Note: the PDK is modified. The flow below ran on ASAP7 with modified .lib files, in which the cells' delays, pin capacitances and power were randomly rescaled. The results are therefore not those of the original ASAP7. The other PDK files (.lef, .gds, wire RC) are unchanged.

## src/rtl/ai_paddle_ctrl.sv

```systemverilog
// Left-side computer opponent: snapshots the balls and paddles on each frame strobe,
// scans the five balls for the nearest incoming one, then issues a single paddle move code.
module ai_paddle_ctrl #(
  parameter int HEIGHT    = 480,
  parameter int PAD11_X   = 61,
  parameter int PAD_WIDTH = 4,
  parameter int DEADBAND  = 6
) (
  input  logic               clk,
  input  logic               rst_n,
  input  logic               stclk,
  input  logic               enable,
  input  logic [54:0]        ball_posx_bus,
  input  logic [54:0]        ball_posy_bus,
  input  logic [54:0]        ball_velx_bus,
  input  logic signed [10:0] paddle10_posy,
  input  logic signed [10:0] paddle11_posy,
  output logic [2:0]         AI_M,
  output logic [2:0]         target,
  output logic               busy,
  output logic [1:0]         state_dbg
);

  typedef enum logic [1:0] {IDLE = 2'd0, SCAN = 2'd1, DECIDE = 2'd2} state_e;

  localparam logic [2:0]         NONE     = 3'd7;
  localparam logic signed [11:0] CENTRE   = 12'(HEIGHT / 2);
  localparam logic signed [11:0] PAD_EDGE = 12'(PAD11_X + PAD_WIDTH);
  localparam logic signed [11:0] DB_POS   = 12'(DEADBAND);
  localparam logic signed [11:0] DB_NEG   = -12'(DEADBAND);

  state_e            state_q, state_d;
  logic [2:0]        idx_q, idx_d;
  logic [2:0]        best_q, best_d;
  logic signed [10:0] best_x_q, best_x_d;
  logic signed [10:0] best_y_q, best_y_d;
  logic signed [10:0] snap_x_q [5];
  logic signed [10:0] snap_x_d [5];
  logic signed [10:0] snap_y_q [5];
  logic signed [10:0] snap_y_d [5];
  logic [4:0]        snap_v_q, snap_v_d;
  logic signed [10:0] pad10_q, pad10_d;
  logic signed [10:0] pad11_q, pad11_d;
  logic [2:0]        ai_m_q, ai_m_d;
  logic [2:0]        target_q, target_d;

  // Only the sign of each x velocity matters; the magnitude bits are intentionally dropped.
  logic unused_velx;
  assign unused_velx = ^ball_velx_bus;

  // Move decision from the scan result (or recentre when nothing is incoming).
  logic signed [11:0] off10, off11, abs10, abs11, diff;
  logic               use_p11;
  logic [2:0]         move_code;

  always_comb begin
    off10 = $signed({pad10_q[10], pad10_q}) - CENTRE;
    off11 = $signed({pad11_q[10], pad11_q}) - CENTRE;
    abs10 = off10[11] ? -off10 : off10;
    abs11 = off11[11] ? -off11 : off11;
    if (best_q != NONE) begin
      use_p11 = $signed({best_x_q[10], best_x_q}) > PAD_EDGE;
      diff    = $signed({best_y_q[10], best_y_q}) -
                (use_p11 ? $signed({pad11_q[10], pad11_q}) : $signed({pad10_q[10], pad10_q}));
    end else begin
      use_p11 = abs11 > abs10;
      diff    = use_p11 ? -off11 : -off10;
    end
    move_code = 3'd0;
    if (diff > DB_POS)      move_code = use_p11 ? 3'd3 : 3'd1;
    else if (diff < DB_NEG) move_code = use_p11 ? 3'd4 : 3'd2;
  end

  always_ff @(posedge clk or negedge rst_n) begin
    if (!rst_n) begin
      state_q  <= IDLE;
      idx_q    <= '0;
      best_q   <= NONE;
      best_x_q <= '0;
      best_y_q <= '0;
      for (int i = 0; i < 5; i++) begin
        snap_x_q[i] <= '0;
        snap_y_q[i] <= '0;
      end
      snap_v_q <= '0;
      pad10_q  <= '0;
      pad11_q  <= '0;
      ai_m_q   <= '0;
      target_q <= NONE;
    end else begin
      state_q  <= state_d;
      idx_q    <= idx_d;
      best_q   <= best_d;
      best_x_q <= best_x_d;
      best_y_q <= best_y_d;
      snap_x_q <= snap_x_d;
      snap_y_q <= snap_y_d;
      snap_v_q <= snap_v_d;
      pad10_q  <= pad10_d;
      pad11_q  <= pad11_d;
      ai_m_q   <= ai_m_d;
      target_q <= target_d;
    end
  end

  // Priority: disable beats strobe, strobe beats the scan in progress.
  always_comb begin
    state_d  = state_q;
    idx_d    = idx_q;
    best_d   = best_q;
    best_x_d = best_x_q;
    best_y_d = best_y_q;
    snap_x_d = snap_x_q;
    snap_y_d = snap_y_q;
    snap_v_d = snap_v_q;
    pad10_d  = pad10_q;
    pad11_d  = pad11_q;
    ai_m_d   = ai_m_q;
    target_d = target_q;
    if (!enable) begin
      state_d  = IDLE;
      ai_m_d   = 3'd0;
      target_d = NONE;
    end else if (stclk) begin
      for (int i = 0; i < 5; i++) begin
        snap_x_d[i] = ball_posx_bus[11*i +: 11];
        snap_y_d[i] = ball_posy_bus[11*i +: 11];
        snap_v_d[i] = ball_velx_bus[11*i + 10];
      end
      pad10_d = paddle10_posy;
      pad11_d = paddle11_posy;
      idx_d   = 3'd0;
      best_d  = NONE;
      state_d = SCAN;
    end else begin
      case (state_q)
        SCAN: begin
          // Strict less-than keeps the lower index on equal x.
          if (snap_v_q[idx_q] && (best_q == NONE || snap_x_q[idx_q] < best_x_q)) begin
            best_d   = idx_q;
            best_x_d = snap_x_q[idx_q];
            best_y_d = snap_y_q[idx_q];
          end
          if (idx_q == 3'd4) state_d = DECIDE;
          else               idx_d   = idx_q + 3'd1;
        end
        DECIDE: begin
          target_d = best_q;
          ai_m_d   = move_code;
          state_d  = IDLE;
        end
        default: state_d = IDLE;
      endcase
    end
  end

  // busy also covers the capture cycle, while the strobe is being sampled.
  always_comb begin
    AI_M      = ai_m_q;
    target    = target_q;
    busy      = (state_q != IDLE) || (stclk && enable);
    state_dbg = state_q;
  end

endmodule

```

## config.mk

```make
export PLATFORM = asap7
export DESIGN_NAME = ai_paddle_ctrl
export DESIGN_NICKNAME = d
export VERILOG_FILES = /design/src/rtl/ai_paddle_ctrl.sv
export SDC_FILE = /design/constraint.sdc
export NUM_CORES = 1
export LEC_CHECK = 0
export BC_NLDM_LIB_FILES = /design/modified/asap7sc7p5t_AO_RVT_FF_nldm_211120.lib /design/modified/asap7sc7p5t_INVBUF_RVT_FF_nldm_220122.lib /design/modified/asap7sc7p5t_OA_RVT_FF_nldm_211120.lib /design/modified/asap7sc7p5t_SIMPLE_RVT_FF_nldm_211120.lib /design/modified/asap7sc7p5t_SEQ_RVT_FF_nldm_220123.lib
export BUFFER_PORTS_ARGS = -buffer_cell BUFx3_ASAP7_75t_R
export CORE_MARGIN = 1
export CORE_UTILIZATION = 59
export CORNER = BC
export CTS_BUF_LIST = BUFx8_ASAP7_75t_R
export DETAILED_ROUTE_END_ITERATION = 10
export PLACE_DENSITY = 0.89
export SKIP_LAST_GASP = 1
export SLEW_MARGIN = 20
export SYNTH_ARGS = -nofsm -noshare
export SYNTH_HDL_FRONTEND = slang
export SYNTH_SLANG_ARGS = --single-unit
export TNS_END_PERCENT = 1
```

## constraint.sdc

```tcl
# times in ps, capacitances in fF
create_clock -name clk -period 710 [get_ports clk]
set_input_delay 71 -clock clk [delete_from_list [all_inputs] [get_ports clk]]
set_output_delay 71 -clock clk [all_outputs]
set_load 0.5 [all_outputs]
```

## asap7_excerpts/config.mk

```make
# Some lines of asap7/config.mk
# A value set with ?= is a default, which the design's own settings replace.
export DONT_USE_CELLS          = *x1p*_ASAP7* *xp*_ASAP7*
export DONT_USE_CELLS          += SDF* ICG*
export MIN_ROUTING_LAYER       ?= M2
export MIN_CLK_ROUTING_LAYER   ?= M4
export MAX_ROUTING_LAYER       ?= M7
```

## asap7_excerpts/tech.lef

```lef
# Some lines of asap7/lef/asap7_tech_1x_201209.lef
LAYER M2
  TYPE ROUTING ;
  DIRECTION HORIZONTAL ;
  WIDTH 0.018 ;
  PITCH 0.045 0.036 ;
END M2
LAYER M3
  TYPE ROUTING ;
  DIRECTION VERTICAL ;
  PITCH 0.036 ;
  WIDTH 0.018 ;
END M3
LAYER M4
  TYPE ROUTING ;
  DIRECTION HORIZONTAL ;
  PITCH 0.048 ;
  WIDTH 0.024 ;
END M4
LAYER M5
  TYPE ROUTING ;
  DIRECTION VERTICAL ;
  PITCH 0.048 ;
  WIDTH 0.024 ;
END M5
LAYER M6
  TYPE ROUTING ;
  DIRECTION HORIZONTAL ;
  PITCH 0.064 ;
  WIDTH 0.032 ;
END M6
LAYER M7
  TYPE ROUTING ;
  DIRECTION VERTICAL ;
  PITCH 0.064 ;
  WIDTH 0.032 ;
  TYPE ROUTING ;
  DIRECTION VERTICAL ;
END M7
# Some lines of asap7/lef/asap7sc7p5t_28_R_1x_220121a.lef
SITE asap7sc7p5t
  CLASS CORE ;
  SIZE 0.054 BY 0.270 ;
END asap7sc7p5t
```

## asap7_excerpts/setRC.tcl

```tcl
# Some lines of asap7/setRC.tcl
# Resistance in kohm and capacitance in fF, per um of wire. Final timing uses extracted values instead.
set_layer_rc -layer M2 -resistance 4.62311E-02 -capacitance 1.84542E-01
set_layer_rc -layer M3 -resistance 3.63251E-02 -capacitance 1.53955E-01
set_layer_rc -layer M4 -resistance 2.03083E-02 -capacitance 1.89434E-01
set_layer_rc -layer M5 -resistance 1.93005E-02 -capacitance 1.71593E-01
set_layer_rc -layer M6 -resistance 1.18619E-02 -capacitance 1.76146E-01
set_layer_rc -layer M7 -resistance 1.25311E-02 -capacitance 1.47030E-01
set_wire_rc -signal -resistance 3.23151E-02 -capacitance 1.73323E-01
set_wire_rc -clock -resistance 5.13971E-02 -capacitance 1.44549E-01
```

## asap7_excerpts/modified/cells.lib

```liberty
/* modified .lib: these are not the original PDK's values */
/* An excerpt, not the whole library; the values are the modified ones that the flow read. Cells:
   for some kinds of gate, the type with the most total area after synthesis of run 1. It also
   covers part of the worst setup path after layout of run 1. Delay tables are given for some arcs
   of that path, cut to the rows and columns near its slews and loads. Of an arc's conditions, only
   those that set its delay on the path are kept. Further tables are examples, with their first few
   index points only. Units and nominal conditions, the same in each file, are given once. Other
   cells, attributes and tables are omitted. */
/* /design/modified/asap7sc7p5t_AO_RVT_FF_nldm_211120.lib (modified) */
library (asap7sc7p5t_AO_RVT_FF_nldm_211120) {
  delay_model : table_lookup;
  capacitive_load_unit (1,ff);
  leakage_power_unit : "1pW";
  time_unit : "1ps";
  voltage_unit : "1V";
  input_threshold_pct_fall : 50;
  input_threshold_pct_rise : 50;
  nom_voltage : 0.77;
  output_threshold_pct_fall : 50;
  output_threshold_pct_rise : 50;
  slew_lower_threshold_pct_fall : 10;
  slew_lower_threshold_pct_rise : 10;
  slew_upper_threshold_pct_fall : 90;
  slew_upper_threshold_pct_rise : 90;
  lu_table_template (delay_template_7x7_x1) {
    variable_1 : input_net_transition;
    variable_2 : total_output_net_capacitance;
  }
  power_lut_template (power_template_7x7_x1) {
    variable_1 : input_transition_time;
    variable_2 : total_output_net_capacitance;
  }
  cell (AO21x1_ASAP7_75t_R) {
    area : 0.08748;
    leakage_power () {
      value : 185.354;
    }
    pin (Y) {
      direction : output;
      function : "(A1 * A2) + (B)";
      internal_power () {
        related_pin : "B";
        when : "(!A1 * !A2)";
        rise_power (power_template_7x7_x1) {
          index_1 ("5, 10, 20");
          index_2 ("0.72, 1.44");
          values ( \
            "0.0896854, 0.0939046", \
            "0.085379, 0.0888509", \
            "0.0828576, 0.0860047" \
          );
        }
      }
    }
    pin (A1) {
      direction : input;
      capacitance : 0.75021;
      rise_capacitance : 0.75021;
      fall_capacitance : 0.740032;
    }
    pin (A2) {
      direction : input;
      capacitance : 0.767349;
      rise_capacitance : 0.767349;
      fall_capacitance : 0.767141;
    }
    pin (B) {
      direction : input;
      capacitance : 0.7677;
      rise_capacitance : 0.75845;
      fall_capacitance : 0.7677;
    }
  }
  cell (AOI21x1_ASAP7_75t_R) {
    area : 0.11664;
    pin (Y) {
      direction : output;
      function : "(!A1 * !B) + (!A2 * !B)";
      timing () {
        related_pin : "B";
        timing_sense : negative_unate;
        timing_type : combinational;
        when : "(A1 * !A2)";
        cell_fall (delay_template_7x7_x1) {
          index_1 ("10, 20");
          index_2 ("1.44, 2.88");
          values ( \
            "9.01548, 11.9772", \
            "11.4258, 15.1694" \
          );
        }
      }
    }
    pin (A1) {
      direction : input;
      capacitance : 1.50015;
      rise_capacitance : 1.48017;
      fall_capacitance : 1.50015;
    }
    pin (A2) {
      direction : input;
      capacitance : 1.31862;
      rise_capacitance : 1.3175;
      fall_capacitance : 1.31862;
    }
    pin (B) {
      direction : input;
      capacitance : 1.50236;
      rise_capacitance : 1.50236;
      fall_capacitance : 1.49935;
    }
  }
}
/* /design/modified/asap7sc7p5t_INVBUF_RVT_FF_nldm_220122.lib (modified) */
library (asap7sc7p5t_INVBUF_RVT_FF_nldm_211120) {
  lu_table_template (delay_template_7x7_x1) {
    variable_1 : input_net_transition;
    variable_2 : total_output_net_capacitance;
  }
  cell (BUFx2_ASAP7_75t_R) {
    area : 0.0729;
    leakage_power () {
      value : 153.952;
    }
    pin (Y) {
      direction : output;
      function : "A";
      timing () {
        related_pin : "A";
        timing_sense : positive_unate;
        timing_type : combinational;
        cell_rise (delay_template_7x7_x1) {
          index_1 ("5, 10");
          index_2 ("1.44, 2.88");
          values ( \
            "12.1913, 14.3885", \
            "13.6562, 15.8478" \
          );
        }
      }
    }
    pin (A) {
      direction : input;
      capacitance : 0.69245;
      rise_capacitance : 0.69245;
      fall_capacitance : 0.692047;
    }
  }
  cell (INVx1_ASAP7_75t_R) {
    area : 0.04374;
    leakage_power () {
      value : 66.8632;
    }
    pin (Y) {
      direction : output;
      function : "!A";
      timing () {
        related_pin : "A";
        timing_sense : negative_unate;
        timing_type : combinational;
        cell_rise (delay_template_7x7_x1) {
          index_1 ("5, 10");
          index_2 ("0.72, 1.44, 2.88");
          values ( \
            "6.43508, 8.88193, 13.6732", \
            "8.26634, 10.9655, 15.7353" \
          );
        }
      }
    }
    pin (A) {
      direction : input;
      capacitance : 0.758925;
      rise_capacitance : 0.758883;
      fall_capacitance : 0.758925;
    }
  }
}
/* /design/modified/asap7sc7p5t_OA_RVT_FF_nldm_211120.lib (modified) */
library (asap7sc7p5t_OA_RVT_FF_nldm_211120) {
  lu_table_template (delay_template_7x7_x1) {
    variable_1 : input_net_transition;
    variable_2 : total_output_net_capacitance;
  }
  cell (OA211x2_ASAP7_75t_R) {
    area : 0.11664;
    leakage_power () {
      value : 218.641;
    }
    pin (Y) {
      direction : output;
      function : "(A1 * B * C) + (A2 * B * C)";
      timing () {
        related_pin : "A2";
        timing_sense : positive_unate;
        timing_type : combinational;
        cell_rise (delay_template_7x7_x1) {
          index_1 ("40, 80");
          index_2 ("1.44, 2.88");
          values ( \
            "24.1296, 26.7222", \
            "29.0335, 31.6584" \
          );
        }
      }
    }
    pin (A1) {
      direction : input;
      capacitance : 0.622341;
      rise_capacitance : 0.617135;
      fall_capacitance : 0.622341;
    }
    pin (A2) {
      direction : input;
      capacitance : 0.655982;
      rise_capacitance : 0.655577;
      fall_capacitance : 0.655982;
    }
    pin (B) {
      direction : input;
      capacitance : 0.50257;
      rise_capacitance : 0.50257;
      fall_capacitance : 0.494835;
    }
    pin (C) {
      direction : input;
      capacitance : 0.51435;
      rise_capacitance : 0.51435;
      fall_capacitance : 0.505013;
    }
  }
}
/* /design/modified/asap7sc7p5t_SIMPLE_RVT_FF_nldm_211120.lib (modified) */
library (asap7sc7p5t_SIMPLE_RVT_FF_nldm_250407) {
  lu_table_template (delay_template_7x7) {
    variable_1 : input_net_transition;
    variable_2 : total_output_net_capacitance;
  }
  power_lut_template (power_template_7x7) {
    variable_1 : input_transition_time;
    variable_2 : total_output_net_capacitance;
  }
  cell (AND2x2_ASAP7_75t_R) {
    area : 0.08748;
    pin (Y) {
      direction : output;
      function : "(A * B)";
      timing () {
        related_pin : "A";
        timing_sense : positive_unate;
        timing_type : combinational;
        cell_fall (delay_template_7x7) {
          index_1 ("20, 40, 80");
          index_2 ("1.44, 2.88");
          values ( \
            "23.1844, 25.8255", \
            "29.3455, 32.1032", \
            "38.0718, 41.0596" \
          );
        }
      }
    }
    pin (A) {
      direction : input;
      capacitance : 0.610769;
      rise_capacitance : 0.610769;
      fall_capacitance : 0.598575;
    }
    pin (B) {
      direction : input;
      capacitance : 0.623172;
      rise_capacitance : 0.62223;
      fall_capacitance : 0.623172;
    }
  }
  cell (AND3x1_ASAP7_75t_R) {
    area : 0.08748;
    cell_leakage_power : 110.265;
    leakage_power () {
      value : 110.265;
    }
    pin (Y) {
      direction : output;
      function : "(A * B * C)";
      internal_power () {
        related_pin : "C";
        rise_power (power_template_7x7) {
          index_1 ("5, 10");
          index_2 ("0.72, 1.44, 2.88");
          values ( \
            "0.220896, 0.226895, 0.234134", \
            "0.214383, 0.220317, 0.227578" \
          );
        }
      }
    }
    pin (A) {
      direction : input;
      capacitance : 0.705588;
      rise_capacitance : 0.704616;
      fall_capacitance : 0.705588;
    }
    pin (B) {
      direction : input;
      capacitance : 0.661443;
      rise_capacitance : 0.661443;
      fall_capacitance : 0.649378;
    }
    pin (C) {
      direction : input;
      capacitance : 0.69705;
      rise_capacitance : 0.69705;
      fall_capacitance : 0.684156;
    }
  }
  cell (AND4x1_ASAP7_75t_R) {
    area : 0.10206;
    pin (Y) {
      direction : output;
      function : "(A * B * C * D)";
      timing () {
        related_pin : "C";
        timing_sense : positive_unate;
        timing_type : combinational;
        cell_rise (delay_template_7x7) {
          index_1 ("40, 80");
          index_2 ("2.88, 5.76");
          values ( \
            "39.2255, 49.1962", \
            "43.4794, 53.548" \
          );
        }
      }
    }
    pin (A) {
      direction : input;
      capacitance : 0.710197;
      rise_capacitance : 0.708899;
      fall_capacitance : 0.710197;
    }
    pin (B) {
      direction : input;
      capacitance : 0.662968;
      rise_capacitance : 0.662968;
      fall_capacitance : 0.651581;
    }
    pin (C) {
      direction : input;
      capacitance : 0.66108;
      rise_capacitance : 0.66108;
      fall_capacitance : 0.648683;
    }
    pin (D) {
      direction : input;
      capacitance : 0.68046;
      rise_capacitance : 0.68046;
      fall_capacitance : 0.667276;
    }
  }
  cell (FAx1_ASAP7_75t_R) {
    area : 0.20412;
    pin (CON) {
      direction : output;
      function : "(!A * !B) + (!A * !CI) + (!B * !CI)";
      timing () {
        related_pin : "CI";
        timing_sense : negative_unate;
        timing_type : combinational;
        when : "(!A * B)";
        cell_rise (delay_template_7x7) {
          index_1 ("5, 10, 20");
          index_2 ("2.88, 5.76");
          values ( \
            "21.189, 33.8839", \
            "22.4681, 35.2035", \
            "25.0794, 37.8613" \
          );
        }
      }
    }
    pin (SN) {
      direction : output;
      function : "(A * B * !CI) + (A * !B * CI) + (!A * B * CI) + (!A * !B * !CI)";
    }
    pin (A) {
      direction : input;
      capacitance : 2.6154;
      rise_capacitance : 2.6154;
      fall_capacitance : 2.61299;
    }
    pin (B) {
      direction : input;
      capacitance : 2.86973;
      rise_capacitance : 2.86555;
      fall_capacitance : 2.86973;
    }
    pin (CI) {
      direction : input;
      capacitance : 2.11365;
      rise_capacitance : 2.11077;
      fall_capacitance : 2.11365;
    }
  }
  cell (MAJx2_ASAP7_75t_R) {
    area : 0.13122;
    cell_leakage_power : 252.852;
    leakage_power () {
      value : 252.852;
    }
    pin (Y) {
      direction : output;
      function : "(A * B) + (A * C) + (B * C)";
    }
    pin (A) {
      direction : input;
      capacitance : 0.844914;
      rise_capacitance : 0.844914;
      fall_capacitance : 0.844522;
    }
    pin (B) {
      direction : input;
      capacitance : 1.6009;
      rise_capacitance : 1.58675;
      fall_capacitance : 1.6009;
    }
    pin (C) {
      direction : input;
      capacitance : 1.37864;
      rise_capacitance : 1.37537;
      fall_capacitance : 1.37864;
    }
  }
  cell (NAND2x1_ASAP7_75t_R) {
    area : 0.08748;
    cell_leakage_power : 96.3901;
    leakage_power () {
      value : 96.3901;
    }
    pin (Y) {
      direction : output;
      function : "(!A) + (!B)";
      timing () {
        related_pin : "A";
        timing_sense : negative_unate;
        timing_type : combinational;
        cell_rise (delay_template_7x7) {
          index_1 ("5, 10");
          index_2 ("0.72, 1.44");
          values ( \
            "5.81621, 7.3179", \
            "7.04549, 8.55615" \
          );
        }
      }
    }
    pin (A) {
      direction : input;
      capacitance : 1.31636;
      rise_capacitance : 1.31636;
      fall_capacitance : 1.27528;
    }
    pin (B) {
      direction : input;
      capacitance : 1.31827;
      rise_capacitance : 1.31631;
      fall_capacitance : 1.31827;
    }
  }
  cell (NOR2x1_ASAP7_75t_R) {
    area : 0.08748;
    cell_leakage_power : 66.9744;
    leakage_power () {
      value : 66.9744;
    }
    pin (Y) {
      direction : output;
      function : "(!A * !B)";
      timing () {
        related_pin : "A";
        timing_sense : negative_unate;
        timing_type : combinational;
        cell_rise (delay_template_7x7) {
          index_1 ("5, 10, 20");
          index_2 ("0.72, 1.44");
          values ( \
            "9.12969, 11.6715", \
            "10.7696, 13.3926", \
            "12.8823, 16.0096" \
          );
        }
      }
    }
    pin (A) {
      direction : input;
      capacitance : 1.18749;
      rise_capacitance : 1.1475;
      fall_capacitance : 1.18749;
    }
    pin (B) {
      direction : input;
      capacitance : 1.20357;
      rise_capacitance : 1.20357;
      fall_capacitance : 1.20143;
    }
  }
  cell (OR2x2_ASAP7_75t_R) {
    area : 0.08748;
    pin (Y) {
      direction : output;
      function : "(A) + (B)";
      timing () {
        related_pin : "A";
        timing_sense : positive_unate;
        timing_type : combinational;
        cell_fall (delay_template_7x7) {
          index_1 ("5, 10, 20, 40");
          index_2 ("1.44, 2.88");
          values ( \
            "17.285, 19.8404", \
            "18.5183, 21.0716", \
            "20.8426, 23.397", \
            "24.4201, 27.0596" \
          );
        }
      }
    }
    pin (A) {
      direction : input;
      capacitance : 0.620049;
      rise_capacitance : 0.606432;
      fall_capacitance : 0.620049;
    }
    pin (B) {
      direction : input;
      capacitance : 0.617805;
      rise_capacitance : 0.617805;
      fall_capacitance : 0.617189;
    }
  }
  cell (OR3x1_ASAP7_75t_R) {
    area : 0.08748;
    cell_leakage_power : 157.991;
    leakage_power () {
      value : 157.991;
    }
    pin (Y) {
      direction : output;
      function : "(A) + (B) + (C)";
    }
    pin (A) {
      direction : input;
      capacitance : 0.705991;
      rise_capacitance : 0.705991;
      fall_capacitance : 0.704664;
    }
    pin (B) {
      direction : input;
      capacitance : 0.662242;
      rise_capacitance : 0.649577;
      fall_capacitance : 0.662242;
    }
    pin (C) {
      direction : input;
      capacitance : 0.697969;
      rise_capacitance : 0.683816;
      fall_capacitance : 0.697969;
    }
  }
  cell (TIEHIx1_ASAP7_75t_R) {
    area : 0.04374;
    cell_leakage_power : 2.11022;
    leakage_power () {
      value : 2.11022;
    }
    pin (H) {
      direction : output;
      function : "1";
    }
  }
  cell (XNOR2x2_ASAP7_75t_R) {
    area : 0.16038;
    cell_leakage_power : 288.663;
    leakage_power () {
      value : 288.663;
    }
    pin (Y) {
      direction : output;
      function : "(A * B) + (!A * !B)";
      timing () {
        related_pin : "A";
        timing_sense : non_unate;
        timing_type : combinational;
        cell_rise (delay_template_7x7) {
          index_1 ("5, 10");
          index_2 ("1.44, 2.88");
          values ( \
            "21.5647, 23.9228", \
            "22.7663, 25.13" \
          );
        }
      }
    }
    pin (A) {
      direction : input;
      capacitance : 0.963194;
      rise_capacitance : 0.957489;
      fall_capacitance : 0.963194;
    }
    pin (B) {
      direction : input;
      capacitance : 0.902763;
      rise_capacitance : 0.902763;
      fall_capacitance : 0.817213;
    }
  }
}
/* /design/modified/asap7sc7p5t_SEQ_RVT_FF_nldm_220123.lib (modified) */
library (asap7sc7p5t_SEQ_RVT_FF_nldm_220123) {
  lu_table_template (delay_template_7x7) {
    variable_1 : input_net_transition;
    variable_2 : total_output_net_capacitance;
  }
  power_lut_template (passive_power_template_7x1) {
    variable_1 : input_transition_time;
  }
  cell (DFFASRHQNx1_ASAP7_75t_R) {
    area : 0.37908;
    leakage_power () {
      value : 427.103;
    }
    pin (QN) {
      direction : output;
      function : "IQN";
      timing () {
        related_pin : "CLK";
        timing_sense : non_unate;
        timing_type : rising_edge;
        cell_rise (delay_template_7x7) {
          index_1 ("10, 20, 40");
          index_2 ("2.88, 5.76, 11.52");
          values ( \
            "37.7884, 45.4324, 58.4674", \
            "39.9275, 47.5739, 60.604", \
            "43.0308, 50.6767, 63.7015" \
          );
        }
      }
    }
    pin (CLK) {
      direction : input;
      capacitance : 0.644035;
      rise_capacitance : 0.644035;
      fall_capacitance : 0.643786;
      internal_power () {
        when : "(!D * !RESETN * !SETN * !QN)";
        rise_power (passive_power_template_7x1) {
          index_1 ("5, 10, 20");
          values ( \
            "0.190665, 0.187906, 0.185234" \
          );
        }
      }
    }
    pin (D) {
      direction : input;
      capacitance : 0.797989;
      rise_capacitance : 0.797989;
      fall_capacitance : 0.794254;
    }
    pin (RESETN) {
      direction : input;
      capacitance : 1.02772;
      rise_capacitance : 1.02772;
      fall_capacitance : 1.02439;
    }
    pin (SETN) {
      direction : input;
      capacitance : 1.49051;
      rise_capacitance : 1.4875;
      fall_capacitance : 1.49051;
    }
    ff (IQN,IQNN) {
      clear : "!SETN";
      clocked_on : "CLK";
      next_state : "!D";
      preset : "!RESETN";
    }
  }
}
```

(results with the modified .lib)
After elaboration in Yosys (flattened, before gate mapping)

Index checks and enable logic that the tools add are counted.

Register bits after elaboration: 173
Input port bits: 191
Output and inout bits: 9
Word-level logic and storage cells: 90

Add/sub/neg operators: 6
Order comparisons: 7
Equal/unequal tests: 9
Muxes and demuxes: 34
Bitwise gates (word level): 2
Reductions and logical operators: 12

Operators with widths:

| operator                | count |
|---|---|
| $bmux W11 S3            | 2 |
| $mux W12                | 5 |
| $mux W3                 | 15 |
| $mux W11                | 4 |
| $neg A12 Y12            | 2 |
| $sub A11 B9 Y12 const B | 2 |
| $gt A12 B12 Y1          | 1 |
| $gt A12 B4 Y1 const B   | 1 |
| $lt A12 B4 Y1 const B   | 1 |
| $sub A11 B12 Y12        | 1 |
| $gt A11 B8 Y1 const B   | 1 |
| $lt A11 B11 Y1          | 1 |
| $mux W2                 | 5 |
| $eq A3 B3 Y1 const B    | 2 |
| $reduce_and A3 Y1       | 2 |
| $reduce_bool A2 Y1      | 3 |
| $ge A4 B4 Y1 const B    | 1 |
| $lt A3 B4 Y1 const B    | 1 |
| $ne A2 B2 Y1 const B    | 2 |
| $ne A4 B4 Y1 const B    | 1 |
| $not A3 Y4              | 1 |
| $reduce_and A2 Y1       | 2 |
| $reduce_and A4 Y1       | 1 |
| $add A3 B1 Y3 const B   | 1 |
| other kinds (9)         | 12 |

Depth between registers and ports, before layout

Gate-level depths: netlist of run 1.

Depth in word-level cells: 12
Depth in mapped cells: 23
Mapped depth without buffers: 21

Worst setup path before layout of run 1

Ideal clock, no wire load.

Path type: reg-to-reg
Start: register best_x_q[7]
End: register ai_m_q[1], in the netlist AI_M[1]
Library setup time: 4.9 ps
Arrival: 596.9 ps
Data required time: 705.1 ps
Slack: 108.1 ps
Stages on the path, launching flop included: 23
Buffers on the path: 2
Clock period less this slack: 601.9 ps
Path through: DFFASRHQNx1 -> BUFx2 -> AND4x1 -> AOI211x1 -> BUFx2 -> OA21x2 -> AND2x2 -> FAx1 -> OA21x2 -> AOI22x1 -> AND4x1 -> OR4x1 -> OR3x1 -> AND2x2 -> MAJx2 -> MAJx2 -> FAx1 -> OAI22x1 -> OR3x1 -> OR2x2 -> OR5x1 -> AND5x1 -> AO221x1

Cells in the longest elaborated chain, start to end: 10
Elaborated cells on any way between the ends: 14
Classes of those cells: add/sub: 1; order compare: 3; mux: 10

RTL lines:

| what                   | RTL line | text |
|---|---|---|
| start, declared        | 35       | `logic signed [10:0] best_x_q, best_x_d;` |
| start signal, assigned | 94       | `best_x_q <= best_x_d;` |
| $gt A11 B8 Y1 (*)      | 62       | `use_p11 = $signed({best_x_q[10], best_x_q}) > PAD_EDGE;` |
| $mux W12               | 64       | `(use_p11 ? $signed({pad11_q[10], pad11_q}) : $signed({pad10_q[10], pad10_q}));` |
| $sub A11 B12 Y12       | 63       | `diff = $signed({best_y_q[10], best_y_q}) -` |
| $mux W12               | 61       | `if (best_q != NONE) begin` |
| $lt A12 B4 Y1          | 71       | `else if (diff < DB_NEG) move_code = use_p11 ? 3'd4 : 3'd2;` |
| $mux W3                | 71       |  |
| $mux W3 (*)            | 70       | `if (diff > DB_POS) move_code = use_p11 ? 3'd3 : 3'd1;` |
| $mux W3 (*)            | 136      | `case (state_q)` |
| $mux W3 (*)            | 124      | `end else if (stclk) begin` |
| $mux W3 (*)            | 120      | `if (!enable) begin` |
| end signal, assigned   | 101      | `ai_m_q <= ai_m_d;` |
| end, declared          | 44       | `logic [2:0] ai_m_q, ai_m_d;` |

Every way passes the cells marked *; elsewhere a longest branch is shown, timed or not. The select of a mux whose other input is x is not followed.
A chain may end at the register's enable or synchronous reset.

Worst setup path after layout of run 1

Ends and elaborated chain as after synthesis.

Use of the excerpt's cells after synthesis of run 1

Cells by type:

| cell             | count | total area (µm²) |
|---|---|---|
| DFFASRHQNx1      | 173   | 65.581 |
| AO21x1           | 192   | 16.796 |
| AND3x1           | 104   | 9.098 |
| NOR2x1           | 88    | 7.698 |
| NAND2x1          | 81    | 7.086 |
| BUFx2            | 81    | 5.905 |
| OA211x2          | 50    | 5.832 |
| XNOR2x2          | 35    | 5.613 |
| INVx1            | 112   | 4.899 |
| AND2x2           | 31    | 2.712 |
| OR3x1            | 29    | 2.537 |
| OR2x2            | 23    | 2.012 |
| AND4x1           | 15    | 1.531 |
| MAJx2            | 11    | 1.443 |
| AOI21x1          | 12    | 1.400 |
| FAx1             | 2     | 0.408 |
| TIEHIx1          | 1     | 0.044 |
| other types (36) | 192   | 25.996 |
| all cells        | 1232  | 166.591 |

Cell delays on the worst setup path of the routed design of run 1

Extracted parasitics: loads include the wires, and delays are computed at the effective capacitance, not at the whole load.

Path type: reg-to-reg
Launch clock arrival: 48.5 ps

Arc by arc:

| cell        | timing arc | transitions  | wire delay to the input (ps) | input transition (ps) | load (fF) | arc delay (ps) |
|---|---|---|---|---|---|---|
| DFFASRHQNx1 | CLK to QN  | rise to rise | 0.0                          | 14.8                  | 9.89      | 55.1 |
| AND4x1      | C to Y     | rise to rise | 1.5                          | 56.1                  | 3.34      | 42.5 |
| AOI211x1    | A2 to Y    | rise to fall | 0.1                          | 31.3                  | 7.87      | 53.2 |
| OA21x2      | A2 to Y    | fall to fall | 1.4                          | 92.2                  | 1.50      | 30.5 |
| AND2x2      | B to Y     | fall to fall | 0.1                          | 9.6                   | 2.18      | 19.3 |
| FAx1        | CI to CON  | fall to rise | 0.1                          | 11.0                  | 5.70      | 34.8 |
| OA211x2     | A2 to Y    | rise to rise | 1.1                          | 69.8                  | 1.62      | 28.1 |
| AOI21x1     | B to Y     | rise to fall | 0.1                          | 10.7                  | 2.75      | 11.9 |
| AND4x1      | C to Y     | fall to fall | 0.1                          | 27.9                  | 0.83      | 21.1 |
| OR4x1       | C to Y     | fall to fall | 0.1                          | 8.4                   | 2.78      | 33.9 |
| OR3x1       | A to Y     | fall to fall | 0.5                          | 21.8                  | 3.39      | 31.7 |
| AND2x2      | A to Y     | fall to fall | 0.3                          | 23.2                  | 1.42      | 24.1 |
| MAJx2       | C to Y     | fall to fall | 0.1                          | 8.8                   | 1.45      | 17.4 |
| MAJx2       | C to Y     | fall to fall | 0.1                          | 7.8                   | 2.21      | 18.3 |
| FAx1        | CI to SN   | fall to rise | 0.1                          | 9.5                   | 1.56      | 31.2 |
| OAI22x1     | A1 to Y    | rise to fall | 0.1                          | 34.5                  | 0.92      | 12.3 |
| OR3x1       | C to Y     | fall to fall | 0.1                          | 25.6                  | 1.69      | 27.3 |
| OR2x2       | A to Y     | fall to fall | 0.2                          | 14.5                  | 0.64      | 18.1 |
| OR5x1       | D to Y     | fall to fall | 0.0                          | 6.2                   | 2.11      | 38.1 |
| AND5x1      | D to Y     | fall to fall | 0.5                          | 20.1                  | 0.70      | 25.2 |
| AO221x1     | C to Y     | fall to fall | 0.1                          | 8.2                   | 0.88      | 24.7 |

Arrival: 654.0 ps
Data required time: 754.7 ps
Slack: 100.7 ps

(results with the modified .lib)
==> results of run 1 <==
## worst min path at each step
stage | startpoint | end | slack [ps] | cells past startpoint
after floorplan | target[0]$_DFFE_PN1P_ | target[0]$_DFFE_PN1P_ | 34 | 1
after global placement | target[2]$_DFFE_PN1P_ | target[2]$_DFFE_PN1P_ | 35 | 1
after detailed placement | target[0]$_DFFE_PN1P_ | target[0]$_DFFE_PN1P_ | 36 | 1
after CTS | ball_posy_bus[14] | snap_y_q[36]$_DFFE_PN0P_ | 33 | 2
after global routing | ball_posx_bus[15] | snap_x_q[37]$_DFFE_PN0P_ | 31 | 2
final | ball_posy_bus[28] | snap_y_q[28]$_DFFE_PN0P_ | 34 | 2
## power by group through the flow
stage / clock network (mW) / registers [mW] / logic, mW
global placement: 0 / 0.313 / 0.740
detailed placement: 0 / 0.315 / 0.750
CTS: 0.306 / 0.312 / 0.754
global route: 0.316 / 0.317 / 0.789
floorplan: 0 / 0.283 / 0.693
finish: 0.306 / 0.313 / 0.759
## Yosys cell counts (all sizes together) (5+ instances only)
| library cell | number | share of area [%] |
|---|---|---|
| AO21 | 192 | 10 |
| DFFASRHQN | 173 | 39 |
| INV | 113 | 3.0 |
| AND3 | 105 | 5.5 |
| BUF | 94 | 4.6 |
| NOR2 | 89 | 4.7 |
| NAND2 | 81 | 4.3 |
| OA211 | 50 | 3.5 |
| OA21 | 46 | 2.8 |
| XNOR2 | 36 | 3.5 |
| AND2 | 32 | 1.7 |
| OR3 | 30 | 1.6 |
| OAI21 | 24 | 1.7 |
| OR2 | 23 | 1.2 |
| AO221 | 21 | 1.8 |
| AND4 | 16 | 0.99 |
| AOI21 | 12 | 0.84 |
| MAJ | 11 | 0.87 |
| OR4 | 10 | 0.61 |
| AO32 | 8 | 0.56 |
| AND5 | 7 | 0.60 |
| AOI211 | 7 | 0.74 |
| AO211 | 5 | 0.70 |
| NAND3 | 5 | 0.48 |
## worst max-delay path, stage by stage (launching register included)
cell and delay (ps):
DFFASRHQNx1 55, AND4x1 42, AOI211x1 53, OA21x2 30, AND2x2 19, FAx1 35, OA211x2 28, AOI21x1 12
AND4x1 21, OR4x1 34, OR3x1 32, AND2x2 24, MAJx2 17, MAJx2 18, FAx1 31, OAI22x1 12
OR3x1 27, OR2x2 18, OR5x1 38, AND5x1 25, AO221x1 25
## registers in the layout, summed over array words and instances, names as in the netlist
| register | flops |
|---|---|
| snap_x_q | 55 |
| AI_M | 3 |
| pad11_q | 11 |
| best_x_q | 11 |
| target | 3 |
| pad10_q | 11 |
| best_y_q | 11 |
| state_dbg | 2 |
| snap_y_q | 55 |
| snap_v_q | 5 |
| best_q | 3 |
| idx_q | 3 |
## per-layer routing
metal | global-route usage [%] | up-vias | wire length, um
M7 | 0 | - | 0
M6 | 0 | 0 | 0
M5 | 2.73 | 0 | 111
M4 | 3.43 | 107 | 490
M3 | 25.3 | 1047 | 1760
M2 | 28.9 | 6810 | 1190
M1 | - | 4624 | -
## area by class of cell
class	instances	area (um2)
sequential	173	65.6
inverter	113	4.96
tie	173	7.57
timing repair buffer	157	13.9
tap	122	3.56
clock inverter	14	2.67
fill	1350	85.8
multi-input combinational	851	88.5
clock buffer	18	3.15
## cell families after synthesis
kind of cell,share of synthesized area (%)
simple gates,22.2
compound gates,26.0
buf+inv,7.54
flops,39.4
xor+xnor,3.76
fa+ha+maj,1.11
other cells,0.0263
## per-stage QoR
step / total power, mW / util (%) / area (um2) / std cells
final: 1.38 / 68.9 / 190 / 1621
after CTS: 1.37 / 68.9 / 190 / 1621
after global routing: 1.42 / 68.9 / 190 / 1621
after floorplan: 0.975 / - / 174 / 1404
after detailed placement: 1.07 / 66.8 / 184 / 1589
after global placement: 1.05 / 66.8 / 184 / 1589
==> metrics.md, run 1 <==
| Metric | Value |
|---|---|
| Status | finished, final reports clean |
| Pre-CTS WS | 111 ps |
| Pwr dens | 7260 nW/um2 |
| Routed WL per cell | 2.19 um |
| Most common cell after layout, fill and taps aside | AO21x1 |
| Final Hold Fails | 0 |
| Final Max Slew Viols | 0 |
| Most frequent cells in the layout | AO21x1, DFFASRHQNx1, TIEHIx1 |
| DRC | 0 |
| Worst Tran Pin Value | 230 ps |
| Worst setup endpoint | AI_M[1]$_DFFE_PN0P_ |
| Worst r2r src | best_x_q[7]$_DFFE_PN0P_ |
| P_sw | 0.709 mW |
| Setup TNS | 0 ps |
| Via count | 12600 |
| Crit end category | flop |
| Clock skew after layout | 5.52 ps |
| Initial Util | 60.4% |
| Mapped Cells | 1232 |
| Fmax | 1.64 GHz |
| Cell area after synthesis | 167 um2 |
| Largest net degree at the start of global routing | 93 |
| Post-CTS Resized | 0 |
| Max cap viols | 0 |
| DP HPWL | 2580 um |
| Synth warn | 1 |
| Routability cong. | 0.595 |
| Final nets | 1679 |
| Setup Crit Path Kind | reg -> reg |
| Vias in the first global route | 11300 |
| Clock power frac | 22.2% |
| Ant. Diodes | 0 |
| Root buf cell | BUFx8 |
| Reg-to-reg slack, setup | 101 ps |
| Clock tree sinks | 173 |
| Register area share after synthesis | 39.4% |
| CTS max path bufs | 2 |
| Final min period | 609 ps |
| Worst EP arrival | 654 ps |
| Cell variety after synth | 53 |
| All-Layer GR Usage | 12.3% |
| Sequential share of power | 22.7% |
| VDD IR max | 0.00301 V |
| Leak | 188 nW |
| Crit share post-route | 85.8% |
| Worst Setup SP | best_x_q[7]$_DFFE_PN0P_ |
| Num CTS Buffers | 17 |
| Syn-to-layout area delta | 14.0% |
| Unrepaired setup endpoints after global routing | false |
| First-pass GRT wire length | 5590 um |
| Global route total overflow | 0 |
| Critical-path maximum fanout | 10 |
| Asr flop ratio synth | 100% |
| Via density | 7.77 |
| Power share of the combinational group | 55.1% |
| Rel. slew slack | 28.0% |
| CTS tree | done |
| Core area | 276 um2 |
| Hold_buf cts | 0 |
| Final Setup Violations | 0 |
| Die width | 18.8 um |
| Clock Latency Late Sink | 51 ps |
| FF+latch count, synth | 173 |
| CP required | 755 ps |
| Die height | 18.8 um |
| H-tree depth | 4 |
| Switching part of the total | 51.5% |
| RR Endpoint | AI_M[1]$_DFFE_PN0P_ |
| Clk slew on worst S/H paths | 18 ps |
| Share of layout cells above drive strength 1 | 28.0% |
| Worst reg2reg path depth | 20 |
| Nature of the critical path startpoint | flop |
| Final WL | 3550 um |
| Antenna violation net count after detailed routing | 0 |
| Setup ws final | 101 ps |
| Post-CTS Repair Setup Buffers | 0 |
| HP Class | in -> reg |
| I/O pin count | 200 |
| Pre-antenna DRT Iters | 4 |
| Die area | 354 um2 |
| Predominant post-synthesis flop cell | DFFASRHQNx1 |
| Int Pwr | 0.669 mW |
| Row count | 61 |
| Final hold slack | 33.8 ps |
| Initial DRC count | 512 |
| Mean post-synth cell area | 0.135 um2 |
| IO buf count | 149 |
No activity file was read; power rests on OpenSTA's default activity.
==> inputs of run 2 (changes only) <==
--- a/config.mk
+++ b/config.mk
@@ -8,11 +8,10 @@
 export BC_NLDM_LIB_FILES = /design/modified/asap7sc7p5t_AO_RVT_FF_nldm_211120.lib /design/modified/asap7sc7p5t_INVBUF_RVT_FF_nldm_220122.lib /design/modified/asap7sc7p5t_OA_RVT_FF_nldm_211120.lib /design/modified/asap7sc7p5t_SIMPLE_RVT_FF_nldm_211120.lib /design/modified/asap7sc7p5t_SEQ_RVT_FF_nldm_220123.lib
 export BUFFER_PORTS_ARGS = -buffer_cell BUFx3_ASAP7_75t_R
 export CORE_MARGIN = 1
-export CORE_UTILIZATION = 59
+export CORE_UTILIZATION = 31
 export CORNER = BC
 export CTS_BUF_LIST = BUFx8_ASAP7_75t_R
 export DETAILED_ROUTE_END_ITERATION = 10
-export PLACE_DENSITY = 0.89
 export SKIP_LAST_GASP = 1
 export SLEW_MARGIN = 20
 export SYNTH_ARGS = -nofsm -noshare
(results with the modified .lib)
==> run 2 against run 1 <==
Net effect: die area increased by 79%; wire length increased by 16%; cell count increased by 3.2%; combinational power increased by 0.8%; critical path depth unchanged; total power increased by 0.73%; worst hold slack got worse by 5.2 ps; fmax decreased by 1.9%; via count decreased by 1.3%; non-clock buffer count increased by 4; flip-flop and latch count unchanged; largest power group unchanged.
==> metrics.md, run 2 (same netlist as run 1, synthesis figures left out) <==
| Metric | Value |
|---|---|
| Status | finished, final reports clean |
| Max layer used | M5 |
| Row count | 85 (+39%) |
| Most frequent cells in the layout | AO21x1, DFFASRHQNx1, TIEHIx1 |
| Final Setup Violations | 0 (unchanged) |
| Setup TNS | 0 ps (unchanged) |
| Clock Latency Late Sink | 56 ps (+5 ps) |
| Final Hold Fails | 0 (unchanged) |
| Slowest CP cell | AOI211x1 |
| Die height | 25.2 um (+34%) |
| Most common cell after layout, fill and taps aside | AO21x1 |
| Global route total overflow | 0 (unchanged) |
| Nature of the critical path startpoint | flop |
| Worst r2r src | best_x_q[7]$_DFFE_PN0P_ |
| Crit end category | flop |
| Routed length on M3 | 2000 um (+13%) |
| Largest regs | snap_x_q (55), snap_y_q (55) |
| Core area | 530 um2 (+92%) |
| Clock skew after layout | 7.28 ps (+1.76 ps) |
| Post-CTS Resized | 0 (unchanged) |
| VDD IR max | 0.00206 V (-31%) |
| Worst Tran Pin Value | 241 ps (+10.5 ps) |
| Fill count | 2564 (+90%) |
| Post-route cell area | 192 um2 (+0.94%) |
| Max stage delay on crit path | 61 ps (+6 ps) |
| I/O pin count | 200 (unchanged) |
| Switching part of the total | 51.7% (+0.24 points) |
| Critical-path maximum fanout | 10 (unchanged) |
| Final cell count without fillers | 1673 (+3.2%) |
| All-Layer GR Usage | 7.85% (-4.4 points) |
| H-tree depth | 4 (unchanged) |
| Min-delay src | ball_posy_bus[22] |
| Routability cong. | 0.580 (-2.6%) |
| Hold endpoint | snap_y_q[22]$_DFFE_PN0P_ |
| Clk slew on worst S/H paths | 20 ps (+2 ps) |
| Routed WL per cell | 2.46 um (+12%) |
| Setup Crit Path Kind | reg -> reg |
| Placed inst area | 186 um2 (+0.90%) |
| Via count | 12400 (-1.3%) |
| Crit share post-route | 87.5% (+1.7 points) |
| Max cap viols | 0 (unchanged) |
| Die width | 25.2 um (+34%) |
| Hold_buf cts | 0 (unchanged) |
| Wl on M2 | 1650 um (+38%) |
| CTS max path bufs | 2 (unchanged) |
| First-pass GRT wire length | 6280 um (+12%) |
| Num CTS Buffers | 17 (unchanged) |
| Pre-CTS WS | 99.8 ps (-11.2 ps) |
| Root buf cell | BUFx8 |
| Final WL | 4110 um (+16%) |
| Kind of cell adding the most delay to the critical path | simple AND/OR/NAND/NOR gates |
| Power share of the combinational group | 55.1% (about the same) |
| DRC | 0 (unchanged) |
| Worst reg2reg path depth | 20 (unchanged) |
| Leak | 189 nW (+0.63%) |
| Share of layout cells above drive strength 1 | 28.1% (+0.13 points) |
| Hold depth | 2 (unchanged) |
| CP required | 757 ps (+3 ps) |
| Antenna violation net count after detailed routing | 0 (unchanged) |
| Initial DRC count | 441 (-14%) |
| Die area | 634 um2 (+79%) |
| Reg-to-reg slack, setup | 89 ps (-12 ps) |
| P_sw | 0.718 mW (+1.2%) |
| Vias in the first global route | 11400 (+0.78%) |
| Unrepaired setup endpoints after global routing | false |
| CP bufs+invs | 0 (unchanged) |
| Worst EP arrival | 669 ps (+15 ps) |
| Sequential share of power | 22.5% (-0.2 points) |
| RR Endpoint | AI_M[1]$_DFFE_PN0P_ |
| Post-CTS Repair Setup Buffers | 0 (unchanged) |
| Int Pwr | 0.670 mW (+0.22%) |
| Initial Util | 31.4% (-29 points) |
| DP HPWL | 2980 um (+16%) |
| DP Cell Count | 1640 (+3.2%) |
| Final min period | 621 ps (+11.8 ps) |
| Crit path cell chain | AND4x1 > AOI211x1 > OA21x2 > AND2x2 > FAx1 > OA211x2 > AOI21x1 > AND4x1 > OR4x1 > OR3x1 > AND2x2 > MAJx2 > MAJx2 > FAx1 > OAI22x1 > OR3x1 > OR2x2 > OR5x1 > AND5x1 > AO221x1 |
| HP Class | in -> reg |
| Clock tree sinks | 173 (unchanged) |
| Clock power frac | 22.4% (+0.2 points) |
| Final Max Slew Viols | 0 (unchanged) |
| Pwr dens | 7240 nW/um2 (-0.22%) |
| Final nets | 1683 (+0.24%) |
| IO buf count | 149 (unchanged) |
| Syn-to-layout area delta | 15.1% |
| M4 Wirelength | 342 um (-30%) |
| Ant. Diodes | 0 (unchanged) |
| Rel. slew slack | 24.7% (-3.3 points) |
| Fmax | 1.61 GHz (-1.9%) |
| CTS tree | done |
| Via density | 7.42 (-4.4%) |
| Setup ws final | 88.9 ps (-11.8 ps) |
| Largest net degree at the start of global routing | 93 (unchanged) |
| Reg area | 65.6 um2 (unchanged) |
| Area of the multi-input gates | 88.5 um2 (unchanged) |
| Pre-antenna DRT Iters | 5 (+1) |
## run 2: changes by cell type in the layout (fill, tap and decap cells not counted), sizes merged
cell / change
BUF: +4
INV: +1
CKINVDC: -1
## run 2: area by class of cell
class                   instances  area share, %
clock buffers                  18           1.64
tie cells                     173           3.95
repair buffers                161           7.54
multi-input cells             851           46.2
inverters                     113           2.59
well taps                     170           2.59
flip-flops and latches        173           34.2
clock inverters                14           1.29
## run 2: how the worst max path moves through the flow
stage / startpoint / end / cells past startpoint
after detailed placement: best_x_q[7]$_DFFE_PN0P_ / AI_M[1]$_DFFE_PN0P_ / 20
after floorplan: best_x_q[7]$_DFFE_PN0P_ / AI_M[1]$_DFFE_PN0P_ / 22
after CTS: best_x_q[7]$_DFFE_PN0P_ / AI_M[1]$_DFFE_PN0P_ / 20
after global placement: best_x_q[7]$_DFFE_PN0P_ / AI_M[1]$_DFFE_PN0P_ / 20
final: best_x_q[7]$_DFFE_PN0P_ / AI_M[1]$_DFFE_PN0P_ / 20
after global routing: best_x_q[7]$_DFFE_PN0P_ / AI_M[1]$_DFFE_PN0P_ / 20
## run 2: power by group through the flow
stage / clock network, mW / registers (mW) / logic [mW]
2_1_floorplan: 0 / 0.283 / 0.693
3_3_place_gp: 0 / 0.315 / 0.755
3_5_place_dp: 0 / 0.316 / 0.758
4_1_cts: 0.315 / 0.312 / 0.761
5_1_grt: 0.327 / 0.318 / 0.799
6_report: 0.311 / 0.312 / 0.765
## run 2: routing by layer
| layer | vias to the layer above | GRT usage (%) |
|---|---|---|
| M4 | 111 | 2.42 |
| M6 | 0 | 0 |
| M2 | 6951 | 18.5 |
| M1 | 4632 | - |
| M7 | - | 0 |
| M5 | 0 | 2.14 |
| M3 | 726 | 15.4 |
## run 2: per-stage QoR
step	hold slack, ps	total power, mW	util (%)
after floorplan	33.8	0.975	-
after global placement	35.4	1.07	35.0
after detailed placement	35.6	1.07	35.0
after CTS	27.7	1.39	36.1
after global routing	26.2	1.44	36.1
final	28.6	1.39	36.1
